File: config.mk
export PLATFORM = asap7
export DESIGN_NAME = logic_stream_unit
export DESIGN_NICKNAME = d
export VERILOG_FILES = /design/src/rtl/logic_stream_unit_pkg.sv /design/src/rtl/logic_stream_unit_op_comb.sv /design/src/rtl/logic_stream_unit.sv
export SDC_FILE = /design/constraint.sdc
export NUM_CORES = 1
export LEC_CHECK = 0
export ABC_AREA = 1
export BUFFER_PORTS_ARGS = -buffer_cell BUFx2_ASAP7_75t_R
export CAP_MARGIN = 30
export CORE_MARGIN = 1.2
export CORE_UTILIZATION = 40
export CORNER = WC
export CTS_BUF_LIST = BUFx16f_ASAP7_75t_R
export DETAILED_ROUTE_END_ITERATION = 16
export GPL_ROUTABILITY_DRIVEN = 0
export GPL_TIMING_DRIVEN = 0
export SLEW_MARGIN = 10
export SYNTH_ARGS = -nofsm -noshare
export SYNTH_HDL_FRONTEND = slang
export SYNTH_SLANG_ARGS = --single-unit
File: constraint.sdc
# times in ps, capacitances in fF
create_clock -name clk -period 409 [get_ports clk]
set_clock_uncertainty 20 [all_clocks]
set_input_delay 40.9 -clock clk [delete_from_list [all_inputs] [get_ports clk]]
set_output_delay 40.9 -clock clk [all_outputs]
set_load 10 [all_outputs]
File: src/rtl/logic_stream_unit_pkg.sv
// Shared definitions for logic_stream_unit: operation codes and op-select width.
package logic_stream_unit_pkg;

  localparam int unsigned OP_W = 3;

  typedef enum logic [OP_W-1:0] {
    OP_AND    = 3'd0,
    OP_OR     = 3'd1,
    OP_XOR    = 3'd2,
    OP_NAND   = 3'd3,
    OP_NOR    = 3'd4,
    OP_XNOR   = 3'd5,
    OP_NOT_A  = 3'd6,
    OP_OR_ACC = 3'd7
  } op_e;

endpackage

File: src/rtl/logic_stream_unit_op_comb.sv
// logic_op_comb: pure combinational WIDTH-bit bitwise function y = f(op, a, b).
// Ports: op (operation select), a/b (operands), y_c (result).
// OR_ACC passes a through; folding with the accumulator happens in the top.
module logic_op_comb
  import logic_stream_unit_pkg::*;
#(
  parameter int unsigned WIDTH = 16
) (
  input  logic [OP_W-1:0]  op,
  input  logic [WIDTH-1:0] a,
  input  logic [WIDTH-1:0] b,
  output logic [WIDTH-1:0] y_c
);

  always_comb begin
    y_c = '0;
    case (op_e'(op))
      OP_AND:    y_c = a & b;
      OP_OR:     y_c = a | b;
      OP_XOR:    y_c = a ^ b;
      OP_NAND:   y_c = ~(a & b);
      OP_NOR:    y_c = ~(a | b);
      OP_XNOR:   y_c = ~(a ^ b);
      OP_NOT_A:  y_c = ~a;
      OP_OR_ACC: y_c = a;
      default:   y_c = '0;
    endcase
  end

endmodule

File: src/rtl/logic_stream_unit.sv
// logic_stream_unit: registered WIDTH-bit bitwise logic unit on a valid/ready
// stream, with an OR-accumulate op that folds a multi-beat packet into one result.
// Ports: clk, reset (sync, active-high); in_valid/in_ready/in_a/in_b/in_op/in_last
// input stream; out_valid/out_ready/out_/out_any/out_count output stream.
module logic_stream_unit
  import logic_stream_unit_pkg::*;
#(
  parameter int unsigned WIDTH   = 16,
  parameter int unsigned COUNT_W = 8
) (
  input  logic               clk,
  input  logic               reset,
  input  logic               in_valid,
  output logic               in_ready,
  input  logic [WIDTH-1:0]   in_a,
  input  logic [WIDTH-1:0]   in_b,
  input  logic [OP_W-1:0]    in_op,
  input  logic               in_last,
  output logic               out_valid,
  input  logic               out_ready,
  output logic [WIDTH-1:0]   out_,
  output logic               out_any,
  output logic [COUNT_W-1:0] out_count
);

  localparam logic [COUNT_W-1:0] CNT_MAX = '1;

  logic               out_valid_q, out_valid_d;
  logic [WIDTH-1:0]   out_q, out_d;
  logic               out_any_q, out_any_d;
  logic [COUNT_W-1:0] out_count_q, out_count_d;
  logic [WIDTH-1:0]   acc_q, acc_d;
  logic [COUNT_W-1:0] cnt_q, cnt_d;

  logic [WIDTH-1:0]   op_y;
  logic [COUNT_W-1:0] cnt_inc;
  logic               accept;
  logic               is_acc;

  logic_op_comb #(.WIDTH(WIDTH)) u_op (
    .op  (in_op),
    .a   (in_a),
    .b   (in_b),
    .y_c (op_y)
  );

  // Combinational ready: the output slot is free or is being drained this cycle.
  assign in_ready = ~reset && (~out_valid_q || out_ready);
  assign accept   = in_valid && in_ready;
  assign is_acc   = (op_e'(in_op) == OP_OR_ACC);
  assign cnt_inc  = (cnt_q == CNT_MAX) ? cnt_q : cnt_q + COUNT_W'(1);

  // Next-state: drain, then load a result or fold into the accumulator.
  always_comb begin
    out_valid_d = out_valid_q;
    out_d       = out_q;
    out_any_d   = out_any_q;
    out_count_d = out_count_q;
    acc_d       = acc_q;
    cnt_d       = cnt_q;

    if (out_valid_q && out_ready) out_valid_d = 1'b0;

    if (accept) begin
      if (is_acc) begin
        if (in_last) begin
          out_valid_d = 1'b1;
          out_d       = acc_q | in_a;
          out_count_d = cnt_inc;
          acc_d       = '0;
          cnt_d       = '0;
        end else begin
          acc_d = acc_q | in_a;
          cnt_d = cnt_inc;
        end
      end else begin
        // Non-accumulate ops pass through an open packet without touching acc/cnt.
        out_valid_d = 1'b1;
        out_d       = op_y;
        out_count_d = COUNT_W'(1);
      end
      out_any_d = |out_d;
    end
  end

  always_ff @(posedge clk) begin
    if (reset) begin
      out_valid_q <= 1'b0;
      out_q       <= '0;
      out_any_q   <= 1'b0;
      out_count_q <= '0;
      acc_q       <= '0;
      cnt_q       <= '0;
    end else begin
      out_valid_q <= out_valid_d;
      out_q       <= out_d;
      out_any_q   <= out_any_d;
      out_count_q <= out_count_d;
      acc_q       <= acc_d;
      cnt_q       <= cnt_d;
    end
  end

  assign out_valid = out_valid_q;
  assign out_      = out_q;
  assign out_any   = out_any_q;
  assign out_count = out_count_q;

endmodule

==> results of run 1 <==
## area by class of cell
| type | count | area (µm²) | share of cell area [%] |
|---|---|---|---|
| Buffer | 29 | 2.97 | 3.87 |
| Clock buffer | 5 | 1.60 | 2.09 |
| Clock inverter | 3 | 0.204 | 0.266 |
| Inverter | 81 | 3.83 | 4.99 |
| Multi-Input combinational cell | 445 | 45.3 | 59.0 |
| Sequential cell | 50 | 14.6 | 19.0 |
| Tap cell | 94 | 2.74 | 3.57 |
| Timing Repair Buffer | 75 | 5.57 | 7.25 |
## where the power goes
part	switching, mW	internal (mW)	total [mW]
clock	0.0442	0.0681	0.112
sequential	0.00262	0.121	0.124
combinational	0.0731	0.0416	0.115
## metal layers
metal	wire length (µm)	part of all wire [%]	track usage (%)
M2	664	42	19.3
M3	787	49	17.5
M7	0	0	0
M5	38	2.4	1.20
M6	0	0	0
M4	104	6.5	2.00
## stage by stage
stage	area (µm²)	setup slack, ps
2_1_floorplan	66.7	-43.5
3_3_place_gp	73.8	-67.8
3_5_place_dp	73.8	-73.6
4_1_cts	76.5	-20.1
5_1_grt	76.8	-35.8
6_report	76.8	-20.8
## how the worst max path moves through the flow
stage,startpoint,depth (start not counted),slack (ps),endpoint
after floorplan,cnt_q[0]$_SDFFE_PP0P_,9,-44,cnt_q[0]$_SDFFE_PP0P_
after global placement,cnt_q[0]$_SDFFE_PP0P_,11,-68,out_count[2]$_SDFFE_PP0P_
after detailed placement,cnt_q[0]$_SDFFE_PP0P_,11,-74,cnt_q[2]$_SDFFE_PP0P_
after CTS,cnt_q[1]$_SDFFE_PP0P_,11,-20,cnt_q[2]$_SDFFE_PP0P_
after global routing,cnt_q[1]$_SDFFE_PP0P_,11,-36,cnt_q[2]$_SDFFE_PP0P_
final,cnt_q[1]$_SDFFE_PP0P_,11,-21,cnt_q[2]$_SDFFE_PP0P_
## placed cells by master (no fill, tap or decap), types with 13 or more instances in the layout
cell type	instances
AND2x2	16
AND3x1	31
AO21x1	70
AOI21x1	34
BUFx2	86
DFFHQNx1	50
INVx1	73
NAND2x1	85
NAND3x1	18
NOR2x1	79
OA21x2	13
OAI21x1	26
OR2x2	19
## what timing repair did
| item | 4_1_cts | 5_1_grt |
|---|---|---|
| gates cloned | 0 | 0 |
| pin swaps | 6 | 11 |
| hold endpoints to repair | 0 | 0 |
| endpoints found under the setup margin | 16 | 16 |
| resized for setup | 1 | 1 |
| setup buffers | 12 | 3 |
## flip-flops by register name, summed over array words and instances (netlist names)
| register | flops |
|---|---|
| acc_q | 16 |
| out_valid | 1 |
| out_count | 8 |
| out_ | 16 |
| out_any | 1 |
| cnt_q | 8 |
## cells by family after synthesis
family	synth area share (%)
simple gates	42.1
compound gates	24.0
buf+inv	10.0
flops	22.0
xor+xnor	1.93
==> flow_metrics.tcl, run 1 <==
set metrics [dict create \
    slew_headroom_pct 63.1 \
    synth_top_cell_area_share_pct 22.0 \
    reg2reg_to "cnt_q[2]$_SDFFE_PP0P_" \
    h-tree-depth 2 \
    r2r.worst_path.cells 11 \
    finalCritPeriodShare_pct 105 \
    vias 5268 \
    min_period_ps 430 \
    slew_viol_final 0 \
    antenna_cells 0 \
    initial_utilization_pct 40.9 \
    setup-tns-final_ps -66.8 \
    drcViolationCount 0 \
    min_to "cnt_q[0]$_SDFFE_PP0P_" \
    p_per_area_nw_per_um2 4580 \
    syn_nets 645 \
    nets 727 \
    synth_most_common_cell "NAND2x1" \
    crit_slowest_cell "DFFHQNx1" \
    die_h_um 15.3 \
    fin_cells 782 \
    cts_max_path_buffers 2 \
    setup_viol 9 \
    first_iter_violations 76 \
    hold_viol 1 \
    grt_max_degree 16 \
    numCtsBuffers 5 \
    crit_path_start_kind "flip-flop" \
    core_um2 162 \
    grt_pass1_vias 5012 \
    r2r_slack_ps -21 \
    fmax_mhz 2330 \
    cp-end-kind "flip-flop" \
    leakagePower_nw 939 \
    critPathMaxStageDelay_ps 87 \
    crit_required_ps 438 \
    netlist_top_cells_area "DFFHQNx1, NAND2x1, NOR2x1" \
    insertion_delay_ps 58 \
    syn_avg_cell_area_um2 0.110 \
    ctsHoldBuffers 0 \
    fillerInstances 935 \
    place_inst 759 \
    grt_overflow 0 \
    power_mw 0.352 \
    path_delay_family "simple AND/OR/NAND/NOR gates" \
    ys_top_cells_by_count "NAND2x1, NOR2x1, INVx1, AO21x1, DFFHQNx1" \
    cp_cell_sequence "NOR2x1, INVx1, OR4x1, NOR2x2, NAND2x2, NOR2x2, INVx2, NAND2x2, NOR2x2, OAI21x1, AOI21x1" \
    viasPerCell 6.74 \
    cts_sinks 50 \
    failed_checks "negative hold slack, negative setup slack" \
    fin_util_pct 47.3 \
    cts_root_buffer "BUFx16f" \
    synthArstFlopShare_pct 0 \
    rsz0062_at_grt "true" \
    layout-drive-gt1-share_pct 29.4 \
    dieWidth_um 15.3 \
    dr.pass1.iters 4 \
    io_buffer_count 60 \
    syn_inst 605 \
    peakVddDrop_uv 2770 \
    syn_to_final_growth_pct 15.8 \
    die-area_um2 234 \
    synth-seq-cells 50 \
    hold_path.class "input pin to flip-flop" \
    worst_slew_pin_slew_ps 118 \
    synth_top_area_cell "DFFHQNx1" \
    worst_slack_ps -20.8 \
    grt_pass1_wl_um 2470 \
    drv_cap 0 \
    num_rows 47 \
    crit_type "flip-flop to flip-flop" \
    arrival_ps 459 \
    yosysSeqAreaShare_pct 22.0 \
    wirelength_um 1590 \
    grt_usage_pct 8.33 \
    yosys_warnings 1 \
    hpwlAfterDp_um 1240 \
    clkTransAtPathRegs_ps 18 \
    num_io_pins 67 \
    wl_per_cell_um 2.04 \
    cts_tree "done" \
    status "complete, but fails checks" \
    rr_startpoint "cnt_q[1]$_SDFFE_PP0P_" \
    yosysUniqueCellTypes 33 \
    synth_area_um2 66.4 \
    worstPathMaxFanout 6 \
    crit_top_cell "NOR2x2" \
    critPathBufInv 2 \
    whs_path_depth 2 \
    min-delay-start "reset" \
    yosys_most_used_dff "DFFHQNx1" \
    antenna_left 0 \
    holdWs_ps -0.130 \
]
(Power assumes the default switching activity.)
==> run 2: changes to the inputs <==
CELL_PAD_IN_SITES_DETAIL_PLACEMENT = 1   (was default)
CELL_PAD_IN_SITES_GLOBAL_PLACEMENT = 1   (was default)
PLACE_DENSITY_LB_ADDON = 0.1   (was default)
==> flow_metrics.tcl, run 2 (synthesis results as in run 1) <==
set metrics [dict create \
    fmax_mhz 2350 \
    worst_slew_pin_slew_ps 139 \
    worstPathMaxFanout 6 \
    crit_path_start_kind "flip-flop" \
    antenna_left 0 \
    crit_required_ps 425 \
    io_buffer_count 60 \
    cts_root_buffer "BUFx16f" \
    first_iter_violations 85 \
    layout-drive-gt1-share_pct 28.9 \
    core_um2 162 \
    antenna_cells 0 \
    rsz0062_at_grt "true" \
    die-area_um2 234 \
    failed_checks "negative setup slack" \
    critPathMaxStageDelay_ps 85 \
    cts_max_path_buffers 2 \
    dieWidth_um 15.3 \
    grt_usage_pct 9.07 \
    vias 5218 \
    cp-end-kind "flip-flop" \
    setup_viol 7 \
    nets 723 \
    cp_cell_sequence "NOR2x1, INVx1, OR4x1, NOR2x2, NAND2x2, NOR2x2, INVx2, NAND2x2, BUFx6f, NAND3x1, AOI21x1" \
    setup-tns-final_ps -69.6 \
    worst_slack_ps -17.3 \
    viasPerCell 6.71 \
    cts_sinks 50 \
    stdcell_area_um2 76.9 \
    insertion_delay_ps 57 \
    syn_to_final_growth_pct 15.8 \
    wl_per_cell_um 2.20 \
    numCtsBuffers 5 \
    grt_pass1_vias 5189 \
    hpwlAfterDp_um 1330 \
    hold_viol 0 \
    route.m3.wl_um 868 \
    p_per_area_nw_per_um2 4750 \
    drv_cap 0 \
    drcViolationCount 0 \
    cts_tree "done" \
    hold_path.class "input pin to flip-flop" \
    dr.pass1.iters 2 \
    h-tree-depth 2 \
    grt_overflow 0 \
    leakagePower_nw 941 \
    num_rows 47 \
    dr_wl_m4_um 79 \
    initial_utilization_pct 40.9 \
    final_common_cell "NAND2x1" \
    final_cell_mix "NAND2x1, BUFx2, NOR2x1" \
    crit_slowest_cell "DFFHQNx1" \
    wl_m2_um 717 \
    num_io_pins 67 \
    ctsHoldBuffers 0 \
    clkTransAtPathRegs_ps 17 \
    slew_viol_final 0 \
    slew_headroom_pct 56.5 \
    status "complete, but fails checks" \
    finalCritPeriodShare_pct 104 \
    grt_pass1_wl_um 2660 \
    arrival_ps 442 \
    peakVddDrop_uv 2600 \
    min_period_ps 426 \
    wirelength_um 1710 \
    place_area_um2 73.8 \
    die_h_um 15.3 \
    r2r_slack_ps -17 \
    grt_max_degree 16 \
    crit_type "flip-flop to flip-flop" \
]
## run 2: cell count changes in the layout (fill, tap and decap cells not counted), sizes merged
cell / before / now
BUF: 109 / 106
INV: 84 / 83
## run 2: repair_timing
| item | in CTS | in global routing |
|---|---|---|
| resized for setup | 0 | 4 |
| pin swaps | 8 | 3 |
| setup endpoints to repair | 16 | 30 |
| setup buffers | 7 | 4 |
## run 2: cell type report
type | count | area (µm²)
multi-input combinational | 445 | 45.3
inverter | 81 | 3.85
buffer | 29 | 3.03
fill | 1193 | 85.5
clock buffer | 6 | 1.92
sequential | 50 | 14.6
clock inverter | 2 | 0.117
timing repair buffer | 71 | 5.35
tap | 94 | 2.74
## run 2: report_power, final
group          internal [mW]  total [mW]  switching, mW
clock                 0.0800       0.125         0.0455
combinational         0.0418       0.116         0.0733
sequential             0.121       0.124        0.00261
## run 2: per-layer routing
layer	GRT usage, %	up-vias	share of wire (%)
M6	0	0	0
M7	0	-	0
M3	19.5	184	51
M4	1.45	41	4.6
M5	1.75	0	2.6
M2	20.9	2899	42
M1	-	2094	-
## run 2: metrics by stage
step / hold WS [ps] / utilization, % / instances / setup WS [ps] / power [mW]
after detailed placement: 66.0 / 45.4 / 759 / -68.0 / 0.242
after global routing: 5.74 / 47.3 / 778 / -33.1 / 0.375
after CTS: 3.70 / 47.0 / 774 / -18.8 / 0.366
after floorplan: 42.0 / - / 605 / -43.5 / 0.218
after global placement: 65.3 / 45.4 / 759 / -67.8 / 0.241
final: 4.24 / 47.3 / 778 / -17.3 / 0.365
## run 2: critical path, delay by kind of cell (launching register included)
family,cells,cell delay [ps]
and+or+nand+nor,7,211
AOI/OAI and AO/OA,1,18
buffers and inverters,3,68
DFF,1,85
## run 2: worst paths after layout
path                                  start                   endpoint  depth (start not counted)
setup / recovery      cnt_q[1]$_SDFFE_PP0P_      cnt_q[1]$_SDFFE_PP0P_                         11
hold / removal                        reset      cnt_q[0]$_SDFFE_PP0P_                          2
setup reg to reg      cnt_q[1]$_SDFFE_PP0P_      cnt_q[1]$_SDFFE_PP0P_                         11
hold reg to reg   out_count[0]$_SDFFE_PP0P_  out_count[0]$_SDFFE_PP0P_                          1
==> run 3: changes to the inputs <==
clock period = 380 ps   (was 409 ps; I/O delays follow)
==> flow_metrics.tcl, run 3 (synthesis results as in run 1) <==
set metrics [dict create \
    status "complete, but fails checks" \
    failed_checks "negative setup slack" \
    final_common_cell "BUFx2" \
    cts_tree "done" \
    min_period_ps 429 \
    wl_per_cell_um 2.22 \
    hold_path.class "input pin to flip-flop" \
    num_rows 47 \
    final_cell_mix "BUFx2, NAND2x1, NOR2x1" \
    antenna_left 0 \
    grt_pass1_wl_um 2680 \
    critPathMaxStageDelay_ps 85 \
    crit_required_ps 410 \
    peakVddDrop_uv 2940 \
    slew_headroom_pct 59.6 \
    first_iter_violations 82 \
    startpoint "cnt_q[0]$_SDFFE_PP0P_" \
    vias 5349 \
    initial_utilization_pct 40.9 \
    fin_cells 792 \
    viasPerCell 6.75 \
    p_per_area_nw_per_um2 5050 \
    crit_top_cell "NOR2x2" \
    fillerInstances 1215 \
    worst_slew_pin_slew_ps 129 \
    leakagePower_nw 1000 \
    grt_pass1_vias 5318 \
    place_area_um2 74.5 \
    arrival_ps 459 \
    grt_overflow 0 \
    rr_startpoint "cnt_q[0]$_SDFFE_PP0P_" \
    grt_max_degree 17 \
    reg2reg_to "cnt_q[2]$_SDFFE_PP0P_" \
    numCtsBuffers 5 \
    whs_path_depth 2 \
    core_um2 162 \
    path_delay_family "simple AND/OR/NAND/NOR gates" \
    io_buffer_count 60 \
    setup_viol 27 \
    die-area_um2 234 \
    min_to "out_count[0]$_SDFFE_PP0P_" \
    min-delay-start "reset" \
    drcViolationCount 0 \
    crit_path_start_kind "flip-flop" \
    stdcell_area_um2 79.0 \
    rsz0062_at_grt "true" \
    post-place-ws_ps -106 \
    worstPathMaxFanout 6 \
    worst_slack_ps -48.8 \
    crit_type "flip-flop to flip-flop" \
    r2r.worst_path.cells 11 \
    antenna_cells 0 \
    cts_root_buffer "BUFx16f" \
    crit_slowest_cell "DFFHQNx1" \
    cp_cell_sequence "NOR2x1, INVx1, OR4x1, NOR2x2, NAND2x2, NOR2x2, INVx2, NAND2x2, NOR2x2, OAI21x1, AOI21x1" \
    cts_max_path_buffers 2 \
    wl_m2_um 715 \
    wirelength_um 1760 \
    dr.pass1.iters 3 \
    clkTransAtPathRegs_ps 19 \
    power_mw 0.399 \
    dr_wl_m4_um 102 \
    layout-drive-gt1-share_pct 31.1 \
    hpwlAfterDp_um 1370 \
    finalCritPeriodShare_pct 113 \
    fin_util_pct 48.6 \
    dieWidth_um 15.3 \
    drv_cap 0 \
    route.m3.wl_um 896 \
    critPathBufInv 2 \
    cts_sinks 50 \
    insertion_delay_ps 58 \
    grt_usage_pct 9.18 \
    nets 737 \
    h-tree-depth 2 \
    hold_viol 0 \
    slew_viol_final 0 \
    cp-end-kind "flip-flop" \
    syn_to_final_growth_pct 19.0 \
    die_h_um 15.3 \
    num_io_pins 67 \
    place_inst 759 \
    r2r_slack_ps -49 \
    fmax_mhz 2330 \
]
-- run 3: cell count changes in the layout (fill, tap and decap cells not counted), sizes merged --
cell  previous run  this run
BUF            106       120
-- run 3: worst max path at each step --
stage	slack [ps]	end	cells after the start
2_1_floorplan	-73	cnt_q[0]$_SDFFE_PP0P_	9
5_1_grt	-72	cnt_q[2]$_SDFFE_PP0P_	11
4_1_cts	-49	cnt_q[2]$_SDFFE_PP0P_	11
3_5_place_dp	-106	cnt_q[2]$_SDFFE_PP0P_	11
6_report	-49	cnt_q[2]$_SDFFE_PP0P_	11
3_3_place_gp	-100	cnt_q[0]$_SDFFE_PP0P_	9
-- run 3: timing repair --
action | 4_1_cts | 5_1_grt
pin swaps | 9 | 12
hold buffers | 1 | 0
cloned | 0 | 2
hold endpoints to repair | 2 | 0
setup buffers | 15 | 7
gates resized for setup | 2 | 9
setup endpoints to repair | 17 | 33
-- run 3: layout make-up --
type,instances,area [µm²],share of cell area [%]
Multi-Input combinational cell,445,45.7,57.9
Sequential cell,50,14.6,18.5
Timing Repair Buffer,85,6.53,8.27
Inverter,81,3.95,5.00
Buffer,29,3.40,4.30
Tap cell,94,2.74,3.47
Clock buffer,6,1.92,2.44
Clock inverter,2,0.160,0.203
-- run 3: stage by stage --
stage / setup TNS (ps) / hold slack, ps
6_report: -570 / 2.95
2_1_floorplan: -960 / 39.1
5_1_grt: -1098 / 4.50
3_3_place_gp: -1738 / 59.0
4_1_cts: -487 / 1.58
3_5_place_dp: -1843 / 59.0
-- run 3: power breakdown --
group          internal (mW)  switching [mW]  total (mW)
logic                 0.0460          0.0807       0.127
clock network         0.0869          0.0511       0.138
registers              0.130         0.00283       0.133
-- run 3: per-layer routing --
| metal | global-route usage (%) | vias to the layer above | share of wire (%) |
|---|---|---|---|
| M3 | 20.1 | 228 | 51 |
| M1 | - | 2120 | - |
| M2 | 20.5 | 2951 | 41 |
| M6 | 0 | 0 | 0 |
| M7 | 0 | - | 0 |
| M4 | 1.76 | 50 | 5.8 |
| M5 | 1.57 | 0 | 2.6 |
